**src/rtl/btn_debounce_pkg.sv**
```systemverilog
// Shared types and sizing helpers for the multi-channel push-button debouncer.
package btn_debounce_pkg;

    typedef enum logic [1:0] {
        RELEASED    = 2'd0,
        PRESS_CHK   = 2'd1,
        PRESSED     = 2'd2,
        RELEASE_CHK = 2'd3
    } btn_state_e;

    function automatic int cnt_width(input int max_val);
        if (max_val < 1) begin
            return 1;
        end else begin
            return $clog2(max_val + 1);
        end
    endfunction

    function automatic int max_int(input int a, input int b);
        if (a > b) begin
            return a;
        end else begin
            return b;
        end
    endfunction

endpackage

```
**src/rtl/btn_debounce_ch.sv**
```systemverilog
// One debouncer channel: stability FSM, tick counter and registered level/pulse outputs.
// Define BTN_DEBOUNCE_AUTO_REPEAT_EN to add auto-repeat press pulses while held.
module btn_debounce_ch
    import btn_debounce_pkg::*;
#(
    parameter int STABLE_TICKS = 8,
    parameter int REPEAT_DELAY = 400,
    parameter int REPEAT_RATE  = 100
) (
    input  logic CLOCK,
    input  logic RESET,
    input  logic TICK,
    input  logic btn_sync,
    output logic btn_level,
    output logic btn_press,
    output logic btn_release
);

    localparam int CNT_W = cnt_width(STABLE_TICKS);
    localparam logic [CNT_W-1:0] CNT_ZERO = CNT_W'(0);
    localparam logic [CNT_W-1:0] CNT_ONE  = CNT_W'(1);
    localparam logic [CNT_W-1:0] CNT_LAST = CNT_W'(STABLE_TICKS - 1);

    if (STABLE_TICKS < 1 || REPEAT_DELAY < 1 || REPEAT_RATE < 1) begin : g_param_check
        $error("btn_debounce_ch: STABLE_TICKS, REPEAT_DELAY and REPEAT_RATE must be >= 1");
    end

    btn_state_e       state_r, state_nxt_s;
    logic [CNT_W-1:0] cnt_r, cnt_nxt_s;
    logic             level_r, level_nxt_s;
    logic             press_r, press_nxt_s;
    logic             release_r, release_nxt_s;

`ifdef BTN_DEBOUNCE_AUTO_REPEAT_EN
    localparam int RPT_W = cnt_width(max_int(REPEAT_DELAY, REPEAT_RATE));
    localparam logic [RPT_W-1:0] RPT_ZERO       = RPT_W'(0);
    localparam logic [RPT_W-1:0] RPT_ONE        = RPT_W'(1);
    localparam logic [RPT_W-1:0] RPT_DELAY_LAST = RPT_W'(REPEAT_DELAY - 1);
    localparam logic [RPT_W-1:0] RPT_RATE_LAST  = RPT_W'(REPEAT_RATE - 1);

    logic [RPT_W-1:0] rpt_r, rpt_nxt_s;
    logic             rpt_first_r, rpt_first_nxt_s;
    logic [RPT_W-1:0] rpt_target_s;

    // Repeat target switches from the initial delay to the steady rate after the first repeat.
    always_comb begin
        rpt_target_s = RPT_DELAY_LAST;
        if (rpt_first_r) begin
            rpt_target_s = RPT_RATE_LAST;
        end else begin
            rpt_target_s = RPT_DELAY_LAST;
        end
    end

    // Repeat counter state, zero whenever the channel is outside PRESSED.
    always_ff @(posedge CLOCK) begin
        if (RESET) begin
            rpt_r       <= RPT_ZERO;
            rpt_first_r <= 1'b0;
        end else begin
            rpt_r       <= rpt_nxt_s;
            rpt_first_r <= rpt_first_nxt_s;
        end
    end
`endif

    // Next-state, counter and output decode; a bounce is tested before the tick.
    always_comb begin
        state_nxt_s   = state_r;
        cnt_nxt_s     = cnt_r;
        level_nxt_s   = level_r;
        press_nxt_s   = 1'b0;
        release_nxt_s = 1'b0;
`ifdef BTN_DEBOUNCE_AUTO_REPEAT_EN
        rpt_nxt_s       = RPT_ZERO;
        rpt_first_nxt_s = 1'b0;
`endif
        case (state_r)
            RELEASED: begin
                if (btn_sync) begin
                    state_nxt_s = PRESS_CHK;
                    cnt_nxt_s   = CNT_ZERO;
                end else begin
                    state_nxt_s = RELEASED;
                end
            end
            PRESS_CHK: begin
                if (!btn_sync) begin
                    state_nxt_s = RELEASED;
                    cnt_nxt_s   = CNT_ZERO;
                end else if (TICK) begin
                    if (cnt_r == CNT_LAST) begin
                        state_nxt_s = PRESSED;
                        cnt_nxt_s   = CNT_ZERO;
                        level_nxt_s = 1'b1;
                        press_nxt_s = 1'b1;
                    end else begin
                        cnt_nxt_s = cnt_r + CNT_ONE;
                    end
                end else begin
                    state_nxt_s = PRESS_CHK;
                end
            end
            PRESSED: begin
                if (!btn_sync) begin
                    state_nxt_s = RELEASE_CHK;
                    cnt_nxt_s   = CNT_ZERO;
                end else begin
                    state_nxt_s = PRESSED;
`ifdef BTN_DEBOUNCE_AUTO_REPEAT_EN
                    rpt_nxt_s       = rpt_r;
                    rpt_first_nxt_s = rpt_first_r;
                    if (TICK) begin
                        if (rpt_r == rpt_target_s) begin
                            rpt_nxt_s       = RPT_ZERO;
                            rpt_first_nxt_s = 1'b1;
                            press_nxt_s     = 1'b1;
                        end else begin
                            rpt_nxt_s = rpt_r + RPT_ONE;
                        end
                    end else begin
                        rpt_nxt_s = rpt_r;
                    end
`endif
                end
            end
            RELEASE_CHK: begin
                if (btn_sync) begin
                    state_nxt_s = PRESSED;
                    cnt_nxt_s   = CNT_ZERO;
                end else if (TICK) begin
                    if (cnt_r == CNT_LAST) begin
                        state_nxt_s   = RELEASED;
                        cnt_nxt_s     = CNT_ZERO;
                        level_nxt_s   = 1'b0;
                        release_nxt_s = 1'b1;
                    end else begin
                        cnt_nxt_s = cnt_r + CNT_ONE;
                    end
                end else begin
                    state_nxt_s = RELEASE_CHK;
                end
            end
            default: begin
                state_nxt_s = RELEASED;
                cnt_nxt_s   = CNT_ZERO;
                level_nxt_s = 1'b0;
            end
        endcase
    end

    // Channel state and registered outputs.
    always_ff @(posedge CLOCK) begin
        if (RESET) begin
            state_r   <= RELEASED;
            cnt_r     <= CNT_ZERO;
            level_r   <= 1'b0;
            press_r   <= 1'b0;
            release_r <= 1'b0;
        end else begin
            state_r   <= state_nxt_s;
            cnt_r     <= cnt_nxt_s;
            level_r   <= level_nxt_s;
            press_r   <= press_nxt_s;
            release_r <= release_nxt_s;
        end
    end

    assign btn_level   = level_r;
    assign btn_press   = press_r;
    assign btn_release = release_r;

endmodule

```
**src/rtl/btn_debounce.sv**
```systemverilog
// Multi-channel push-button debouncer: 2-flop synchroniser plus one btn_debounce_ch per button.
// Auto-repeat is enabled by defining BTN_DEBOUNCE_AUTO_REPEAT_EN.
module btn_debounce
    import btn_debounce_pkg::*;
#(
    parameter int NUM_BTN      = 4,
    parameter int STABLE_TICKS = 8,
    parameter int REPEAT_DELAY = 400,
    parameter int REPEAT_RATE  = 100
) (
    input  logic               CLOCK,
    input  logic               RESET,
    input  logic               TICK,
    input  logic [NUM_BTN-1:0] BTN_IN,
    output logic [NUM_BTN-1:0] BTN_LEVEL,
    output logic [NUM_BTN-1:0] BTN_PRESS,
    output logic [NUM_BTN-1:0] BTN_RELEASE
);

    logic [NUM_BTN-1:0] sync_meta_r;
    logic [NUM_BTN-1:0] sync_r;

    // Two-stage synchroniser for the raw asynchronous button inputs.
    always_ff @(posedge CLOCK) begin
        if (RESET) begin
            sync_meta_r <= {NUM_BTN{1'b0}};
            sync_r      <= {NUM_BTN{1'b0}};
        end else begin
            sync_meta_r <= BTN_IN;
            sync_r      <= sync_meta_r;
        end
    end

    for (genvar i = 0; i < NUM_BTN; i++) begin : g_ch
        btn_debounce_ch #(
            .STABLE_TICKS (STABLE_TICKS),
            .REPEAT_DELAY (REPEAT_DELAY),
            .REPEAT_RATE  (REPEAT_RATE)
        ) u_ch (
            .CLOCK       (CLOCK),
            .RESET       (RESET),
            .TICK        (TICK),
            .btn_sync    (sync_r[i]),
            .btn_level   (BTN_LEVEL[i]),
            .btn_press   (BTN_PRESS[i]),
            .btn_release (BTN_RELEASE[i])
        );
    end

endmodule

```
**config.mk**
```make
export PLATFORM = ihp-sg13g2
export DESIGN_NAME = btn_debounce
export DESIGN_NICKNAME = d
export VERILOG_FILES = /design/src/rtl/btn_debounce_pkg.sv /design/src/rtl/btn_debounce_ch.sv /design/src/rtl/btn_debounce.sv
export SDC_FILE = /design/constraint.sdc
export NUM_CORES = 1
export LEC_CHECK = 0
export ABC_AREA = 0
export BUFFER_PORTS_ARGS = -buffer_cell sg13g2_buf_2
export CAP_MARGIN = 20
export CORE_MARGIN = 25
export CORE_UTILIZATION = 34
export CTS_BUF_LIST = sg13g2_buf_4 sg13g2_buf_8
export DETAILED_ROUTE_END_ITERATION = 7
export MAX_ROUTING_LAYER = Metal4
export PLACE_DENSITY_LB_ADDON = 0.15
export SETUP_SLACK_MARGIN = 0.5
export SYNTH_ARGS = -nofsm -noshare
export SYNTH_HDL_FRONTEND = slang
export SYNTH_SLANG_ARGS = --single-unit
```
**constraint.sdc**
```tcl
create_clock -name CLOCK -period 1 [get_ports CLOCK]
set_input_delay 0.1 -clock CLOCK [delete_from_list [all_inputs] [get_ports CLOCK]]
set_output_delay 0.1 -clock CLOCK [all_outputs]
set_load 0.01 [all_outputs]
```
======== After elaboration in Yosys (flattened, before gate mapping) ========
Cells that the tools add are included.
Widths: inputs -> output; s select.
operators by class
  $add $sub $neg .......................... 4
  equal/unequal tests ..................... 56
  mux-type cells .......................... 100
  bitwise operators ....................... 12
  reductions and logical operators ........ 28
operator list
  kind                 number
  $mux 4               24
  $pmux 4 s4           4
  $mux 2               24
  $ne 2x2->1 const B   24
  $mux 1               40
  $ne 4x3->1 const B   8
  $pmux 2 s4           4
  $reduce_and 7->1     4
  $reduce_or 3->1      8
  $add 4x1->4 const B  4
  $eq 2x2->1 const B   8
  $eq 4x3->1 const B   4
  $ne 2x1->1 const B   8
  $reduce_and 2->1     8
  $not 1->1            12
  $eq 2x1->1 const B   4
  $logic_not 2->1      4
  $pmux 1 s2           4
  $reduce_bool 2->1    4
storage, ports and cells
  flip-flop bits (word level) ............. 44
  input bits .............................. 7
  output and inout bits ................... 12

======== Longest topological paths before layout ========
Gate-level depths: netlist (run 1).
  depth after elaboration ................. 5
  mapped depth ............................ 5
  depth with buffers taken out ............ 4

======== Modules after synthesis ========
From an unflattened synthesis (run 1), not the netlist that was laid out.
unflattened totals
  cells, all modules ...................... 210
  area total of the unflattened synthesis .. 3715.6 um^2
by module, submodules not included
  module                               instances  cells each  area each (um^2)  seq. area each (um^2)
  btn_debounce_ch at g_ch[0].u_ch ...  3          48          816.4             440.9
  btn_debounce_ch at g_ch[2].u_ch      1          49          794.7             440.9
  btn_debounce                         1          17          471.7             391.9

======== Worst setup path after synthesis (run 1) ========
OpenSTA, ideal clock, no wires.
  path type ............................... reg-to-reg
  from .................................... register g_ch[0].u_ch.cnt_r[0]
  to ...................................... register g_ch[0].u_ch.state_r[1]
  setup time .............................. 124 ps
  arrival time ............................ 772 ps
  required time ........................... 876 ps
  path slack .............................. 103 ps
  cell stages (with the launch flop) ...... 5
  path buffers ............................ 0
  period minus slack after synthesis ...... 897 ps
  cell sequence ........................... dfrbpq_1 nand4_1 or3_1 mux2_1 nor2b_1
on the way
  cells in the longest elaborated chain, start to end .. 3
ends and longest elaborated chain
  element                       RTL line                                       source
  from (decl)                   btn_debounce_ch.sv:29                          logic [CNT_W-1:0] cnt_r, cnt_nxt_s;
  from (signal assigned)        btn_debounce_ch.sv:162                         cnt_r <= cnt_nxt_s;
  $eq 4x3->1 *                  btn_debounce_ch.sv:92, btn_debounce_ch.sv:132
  $ne 4x3->1 (no line)          n/a
  $reduce_and 2->1 (no line) *  n/a
  to (signal assigned)          btn_debounce_ch.sv:161                         state_r <= state_nxt_s;
  to (decl)                     btn_debounce_ch.sv:28                          btn_state_e state_r, state_nxt_s;
Every way passes the cells marked *; elsewhere a longest branch is shown, timed or not.
A chain may end at the register's enable or synchronous reset.

======== Worst setup path after layout (run 1) ========
  from .................................... register g_ch[0].u_ch.cnt_r[1]
  to ...................................... register g_ch[0].u_ch.press_r
on the way
  cells in the longest elaborated chain, start to end .. 3
ends and longest elaborated chain
  element               RTL line                source
  $eq 4x3->1            btn_debounce_ch.sv:92   if (cnt_r == CNT_LAST) begin
  $mux 1                btn_debounce_ch.sv:92
  $mux 1                n/a
  to (signal assigned)  btn_debounce_ch.sv:164  press_r <= press_nxt_s;
  to (decl)             btn_debounce_ch.sv:31   logic press_r, press_nxt_s;
Every way passes these cells.

==> results.tsv, run 1 <==
stage	metric	value	unit
layout	Storage cell area	2200	sq um
layout	Layout area overhead	39.7	%
floorplan	Core Rows	27	
layout	ratio of cells with drive above 1 in the final layout	29.9	%
worst_setup_path	Bufs and invs on worst path	1	
timing	Setup TNS	0	ps
pwr	power per cell area	628	nW/um^2
floorplan	Die H	155	um
worst_setup_path	CP startpoint kind	flop	
timing	fin. max-slew vios	0	
timing	FMAX	1.14	GHz
global_route	vias in the first global route	1724	
pwr	Static Leak	360	nW
worst_setup_path	cell count along the critical path	4	
worst_setup_path	worst-path maximum fanout	4	
placed_design	routability cong.	0.581	
clock_tree	Clock Path Buffers	2	
layout	multi-input logic area	1590	sq um
synthesis	Yosys reg bits	44	
clock_tree	H-tree Lvls	3	
timing	Final Cycle Share	87.6	%
route	DR WL Metal3	2650	um
worst_setup_path	Critical Path, Cell by Cell	nand4_1 -> or3_1 -> buf_2 -> nor4_1	
timing	max-fanout violation count	0	
synthesis	synth warn	1	
worst_setup_path	Top delay family on crit path	simple AND/OR/NAND/NOR gates	
clock_tree	CTS tree	done	
worst_setup_path	CP max stage delay	190	ps
global_route	largest net degree at the start of global routing	9	
worst_hold_path	hold depth	4	
route	DR WL Metal4	191	um
synthesis	mapped cell area	3750	sq um
worst_setup_path	CP Data Arrival Time	960	ps
route	routed length per instance	18.2	um
floorplan	TAP cells	0	
global_route	GR Overflow Total	0	
floorplan	die width	155	um
clock_tree	clk root buf	buf_4	
synthesis	Netlist cell types	24	
worst_hold_path	min-delay src	TICK	
clock_tree	Clock Latency Late Sink	230	ps
worst_hold_path	HP Class	in2reg	
worst_hold_path	end of the worst hold path	g_ch[3].u_ch.cnt_r[0]$_SDFFE_PP0P_	
layout	fillers	628	
timing	worst slew pin tran	180	ps
route	antenna viol nets, final	0	
global_route	first-pass GRT wire length	10100	um
worst_setup_path	Reg-to-Reg Start	g_ch[0].u_ch.cnt_r[1]$_SDFFE_PP0P_	
pwr	worst vdd ir	8190	uV
route	DRT iter0 DRCs	107	
route	vias	1769	
global_route	GRT Total Usage	5.16	%
route	WL final	6470	um
timing	Slew Limit Headroom	92.8	%
layout	Layout Nets	358	
synthesis	post-synthesis sequential area ratio	57.5	%
worst_setup_path	Req. time, crit path	1080	ps
clock_tree	CTS sink count	44	
floorplan	DIE AREA	24000	sq um
floorplan	boundary pin count	19	
timing	Final Critical Period	876	ps
worst_setup_path	reg-to-reg endpoint	g_ch[0].u_ch.btn_press$_SDFF_PP0_	
timing	count of final hold-check violations	0	
synthesis	synthesized area per cell	17.2	sq um
layout	number of antenna diodes	0	
global_route	initial antenna violation count	0	
job	MaxCap Viol Count	0	
timing	number of setup violations in the final report	0	
timing	Setup Skew	4.91	ps
worst_setup_path	worst-case reg-to-reg path depth	4	
route	drt first pass iters	4	
worst_setup_path	slowest CP cell	dfrbpq_2	
clock_tree	CTS clk-pin slew, worst paths	50	ps
outcome	status	finished, final reports clean	
floorplan	initial core utilization	35.3	%
route	vias per inst	4.98	
timing	WHS	183	ps
synthesis	predominant post-synthesis flop cell	dfrbpq_1	
synthesis	cell count after synthesis	218	
placed_design	DP HPWL	3890	um
clock_tree	total CTS buffers	9	
floorplan	core area	10600	sq um
worst_setup_path	r2r setup slk	120	ps
worst_setup_path	CP endpoint kind	flop	
route	WL Metal2	3640	um
timing	RSZ-0062 raised after global routing	yes	
worst_setup_path	critical path class	reg2reg	
placed_design	port bufs	18	
route	DRC viols	0	
-- through the flow --
stage	instance area [sq um]	power (W)	cells	setup WS, ps	util (%)
6_report	5240	0.00329	355	124	49.3
5_1_grt	5240	0.00342	355	40.5	49.3
4_1_cts	4980	0.00331	338	145	46.8
3_5_place_dp	4230	0.00253	275	72.6	39.8
3_3_place_gp	4230	0.00253	275	95.3	39.8
2_1_floorplan	4100	0.00250	261	114	-
-- cells in the mapped netlist, drive strengths merged (3+ instances only) --
master | n | share of area, %
a21oi | 17 | 4.1
a22oi | 6 | 1.7
and2 | 4 | 0.97
buf | 18 | 3.5
dfrbpq | 44 | 57
inv | 15 | 2.2
nand2 | 9 | 1.7
nand3 | 8 | 1.9
nand4 | 4 | 1.2
nor2 | 20 | 3.9
nor2b | 16 | 3.9
nor3 | 12 | 2.9
nor4 | 9 | 2.6
o21ai | 9 | 2.2
or3 | 3 | 1.0
xnor2 | 10 | 3.9
xor2 | 6 | 2.3
-- area by class of cell --
type | instances | area share, %
clock buffer | 9 | 2.49
clock inverter | 6 | 0.623
inverter | 15 | 1.70
multi-input combinational | 140 | 30.4
sequential | 44 | 42.0
tie | 44 | 6.10
timing repair buffer | 97 | 16.7
-- timing repair --
item	4_1_cts	5_1_grt
resized for setup	40	24
pin swaps	34	25
setup buffers	48	13
endpoints found under the hold margin	0	4
hold buffers	0	4
endpoints found under the setup margin	48	48
-- how the worst max path moves through the flow --
stage	startpoint	endpoint
3_5_place_dp	TICK	g_ch[0].u_ch.btn_press$_SDFF_PP0_
3_3_place_gp	TICK	g_ch[0].u_ch.state_r[1]$_SDFFE_PP0P_
4_1_cts	g_ch[3].u_ch.cnt_r[0]$_SDFFE_PP0P_	g_ch[3].u_ch.btn_level$_SDFFE_PP0P_
2_1_floorplan	g_ch[0].u_ch.cnt_r[1]$_SDFFE_PP0P_	g_ch[0].u_ch.state_r[1]$_SDFFE_PP0P_
5_1_grt	g_ch[1].u_ch.cnt_r[1]$_SDFFE_PP0P_	g_ch[1].u_ch.btn_level$_SDFFE_PP0P_
6_report	g_ch[0].u_ch.cnt_r[1]$_SDFFE_PP0P_	g_ch[0].u_ch.btn_press$_SDFF_PP0_
-- where the power goes --
part | switching (W) | internal [W]
clock | 0.000401 | 0.000349
combinational | 0.0000772 | 0.0000530
sequential | 0.00000841 | 0.00240
total | 0.000486 | 0.00280
-- sequential cells by signal (all words and copies together) (netlist names) --
name / count
g_ch.u_ch.state_r: 8
g_ch.u_ch.btn_level: 4
g_ch.u_ch.cnt_r: 16
g_ch.u_ch.btn_press: 4
sync_r: 4
g_ch.u_ch.btn_release: 4
sync_meta_r: 4
-- per-layer routing --
layer | vias up | GRT usage (%) | part of all wire, %
Metal1 | 985 | - | -
Metal2 | 740 | 9.31 | 56
Metal3 | 44 | 5.95 | 41
Metal4 | 0 | 0 | 3.0
Metal5 | - | - | 0
-- kinds of logic (layout without fill, tap and decap cells) --
| kind of cell | count (synthesis) | after routing | share of synthesized area, % |
|---|---|---|---|
| buf+inv | 33 | 127 | 5.71 |
| other cells | 1 | 44 | 0.194 |
| xor+xnor | 16 | 16 | 6.19 |
| simple gates | 91 | 91 | 21.9 |
| compound gates | 32 | 32 | 8.03 |
| mux | 1 | 1 | 0.484 |
| flops | 44 | 44 | 57.5 |
-- cell usage in the layout (no fill, tap or decap), types with 11 or more instances in the layout --
cell,instances
dfrbpq_2,25
a21oi_1,11
dfrbpq_1,19
buf_1,59
tiehi,44
nor2b_1,16
nor2_1,13
inv_1,17
buf_2,29
-- worst reg2reg max path: stages (launching register included) --
cell	delay [ps]
dfrbpq_2	190
nand4_1	160
or3_1	180
buf_2	100
nor4_1	100
Power figures use the tool's default switching activity.
==> inputs of run 2 (changes only) <==
--- a/config.mk
+++ b/config.mk
@@ -10,7 +10,7 @@
 export CAP_MARGIN = 20
 export CORE_MARGIN = 25
 export CORE_UTILIZATION = 34
-export CTS_BUF_LIST = sg13g2_buf_4 sg13g2_buf_8
+export CTS_BUF_LIST = sg13g2_buf_8 sg13g2_buf_16
 export DETAILED_ROUTE_END_ITERATION = 7
 export MAX_ROUTING_LAYER = Metal4
 export PLACE_DENSITY_LB_ADDON = 0.15
==> constraint.sdc (replaced) <==
create_clock -name CLOCK -period 0.92 [get_ports CLOCK]
set_input_delay 0.092 -clock CLOCK [delete_from_list [all_inputs] [get_ports CLOCK]]
set_output_delay 0.092 -clock CLOCK [all_outputs]
set_load 0.01 [all_outputs]
==> results.tsv, run 2 (synthesized netlist as in run 1, its figures left out) <==
stage	metric	value	unit
floorplan	Core Rows	27	
clock_tree	CTS clk-pin slew, worst paths	30	ps
floorplan	initial core utilization	35.3	%
floorplan	core area	10600	sq um
pwr	worst vdd ir	5580	uV
route	antenna viol nets, final	0	
outcome	status	finished, final reports clean	
layout	Layout area overhead	43.9	%
layout	ratio of cells with drive above 1 in the final layout	29.0	%
clock_tree	total CTS buffers	9	
layout	Storage cell area	2200	sq um
pwr	power per cell area	745	nW/um^2
floorplan	die width	155	um
route	drt first pass iters	4	
layout	fillers	620	
clock_tree	H-tree Lvls	3	
job	MaxCap Viol Count	0	
clock_tree	CTS tree	done	
timing	max-fanout violation count	0	
placed_design	Post-Place Cells	282	
worst_setup_path	Reg-to-Reg Start	g_ch[0].u_ch.cnt_r[0]$_SDFFE_PP0P_	
floorplan	DIE AREA	24000	sq um
layout	commonest cells after routing, fill and taps aside	buf_1, tiehi, buf_2	
timing	number of setup violations in the final report	0	
worst_setup_path	Req. time, crit path	980	ps
floorplan	boundary pin count	19	
floorplan	TAP cells	0	
worst_setup_path	Critical Path, Cell by Cell	nand4_1 -> or3_1 -> mux2_1 -> nor2b_1	
placed_design	DP Area	4280	sq um
placed_design	DP HPWL	3960	um
global_route	largest net degree at the start of global routing	9	
route	WL Metal2	4060	um
global_route	first-pass GRT wire length	10800	um
route	WL final	6760	um
layout	Final Non-Filler Cells	365	
worst_setup_path	Top delay family on crit path	simple AND/OR/NAND/NOR gates	
layout	Top Registers	g_ch.u_ch.cnt_r: 16 flops, g_ch.u_ch.state_r: 8 flops	
route	DRT iter0 DRCs	117	
pwr	Total Power	0.00402	W
worst_setup_path	Bufs and invs on worst path	0	
timing	Final Critical Period	855	ps
worst_hold_path	min-delay src	BTN_IN[1]	
route	DR WL Metal3	2520	um
worst_setup_path	CP startpoint kind	flop	
worst_setup_path	worst-case reg-to-reg path depth	4	
layout	max reg flops	16	
timing	FMAX	1.17	GHz
route	vias	1844	
layout	Layout Nets	367	
global_route	vias in the first global route	1841	
route	vias per inst	5.05	
clock_tree	Clock Path Buffers	2	
floorplan	Die H	155	um
timing	count of final hold-check violations	0	
route	DR WL Metal4	175	um
global_route	initial antenna violation count	0	
worst_hold_path	end of the worst hold path	sync_meta_r[1]$_SDFF_PP0_	
timing	Setup Skew	4.80	ps
worst_setup_path	CP endpoint kind	flop	
worst_setup_path	worst-path maximum fanout	2	
clock_tree	CTS sink count	44	
layout	Most flops, register	g_ch.u_ch.cnt_r	
layout	most common cell after layout, fill and taps aside	buf_1	
clock_tree	clk root buf	buf_8	
timing	Slew Limit Headroom	90.8	%
route	DRC viols	0	
layout	number of antenna diodes	0	
worst_setup_path	r2r setup slk	60	ps
worst_setup_path	CP Data Arrival Time	910	ps
timing	fin. max-slew vios	0	
worst_setup_path	reg-to-reg endpoint	g_ch[0].u_ch.state_r[1]$_SDFFE_PP0P_	
worst_setup_path	critical path class	reg2reg	
timing	RSZ-0062 raised after global routing	yes	
worst_hold_path	HP Class	in2reg	
clock_tree	Clock Latency Late Sink	180	ps
timing	worst slew pin tran	231	ps
placed_design	port bufs	18	
pwr	Static Leak	355	nW
route	routed length per instance	18.5	um
layout	Finished Cell Area	5400	sq um
global_route	GRT Total Usage	5.63	%
timing	Final Cycle Share	92.9	%
global_route	GR Overflow Total	0	
placed_design	routability cong.	0.574	
worst_setup_path	CP max stage delay	190	ps
layout	multi-input logic area	1600	sq um
worst_setup_path	slowest CP cell	dfrbpq_2	
worst_hold_path	hold depth	2	
==> run 2: changes by cell type in the layout (fill, tap and decap cells not counted), sizes merged <==
cell         before  now
inv              21   22
buf             102  115
dlygate4sd3       4    0
==> run 2: metal layers <==
layer | global-route usage, % | part of all wire (%) | vias up
Metal1 | - | - | 1018
Metal2 | 11.4 | 60 | 789
Metal3 | 5.53 | 37 | 37
Metal4 | 0 | 2.6 | 0
Metal5 | - | 0 | -
==> run 2: stage by stage <==
stage	TNS, ps	hold slack, ps	utilization (%)	setup WS (ps)
after floorplan	0	181	-	35.9
after global placement	0	246	40.3	31.4
after detailed placement	0	248	40.3	18.7
after CTS	0	52.0	49.1	85.5
after global routing	-3.29	48.4	50.8	-3.29
final	0	67.5	50.8	64.9
==> run 2: area by class of cell <==
cell class                      count  area share [%]
Clock buffer                        9            3.93
Multi-Input combinational cell    140            29.6
Tie cell                           44            5.92
Clock inverter                      7           0.706
Inverter                           15            1.68
Sequential cell                    44            40.7
Timing Repair Buffer              106            17.4
==> run 2: report_power, final <==
| group | switching [W] | total, W | internal (W) |
|---|---|---|---|
| combinational | 0.0000883 | 0.000147 | 0.0000584 |
| clock | 0.000504 | 0.00125 | 0.000741 |
| sequential | 0.00000811 | 0.00263 | 0.00262 |
| total | 0.000601 | 0.00402 | 0.00342 |
==> run 2: how the worst max path moves through the flow <==
stage,from,endpoint,slack [ps],cells after the start
after floorplan,g_ch[0].u_ch.cnt_r[1]$_SDFFE_PP0P_,g_ch[0].u_ch.state_r[1]$_SDFFE_PP0P_,40,4
after global placement,TICK,g_ch[0].u_ch.state_r[1]$_SDFFE_PP0P_,30,5
after detailed placement,TICK,g_ch[0].u_ch.state_r[1]$_SDFFE_PP0P_,20,5
after CTS,g_ch[0].u_ch.cnt_r[0]$_SDFFE_PP0P_,g_ch[0].u_ch.state_r[1]$_SDFFE_PP0P_,90,4
after global routing,g_ch[0].u_ch.cnt_r[0]$_SDFFE_PP0P_,g_ch[0].u_ch.btn_press$_SDFF_PP0_,-3,4
final,g_ch[0].u_ch.cnt_r[0]$_SDFFE_PP0P_,g_ch[0].u_ch.state_r[1]$_SDFFE_PP0P_,60,4
==> run 2: repair_timing <==
action / in CTS / in global routing
hold buffers: 0 / 0
setup buffers: 53 / 14
endpoints found under the setup margin: 48 / 50
pin swaps: 31 / 25
resized for setup: 45 / 20
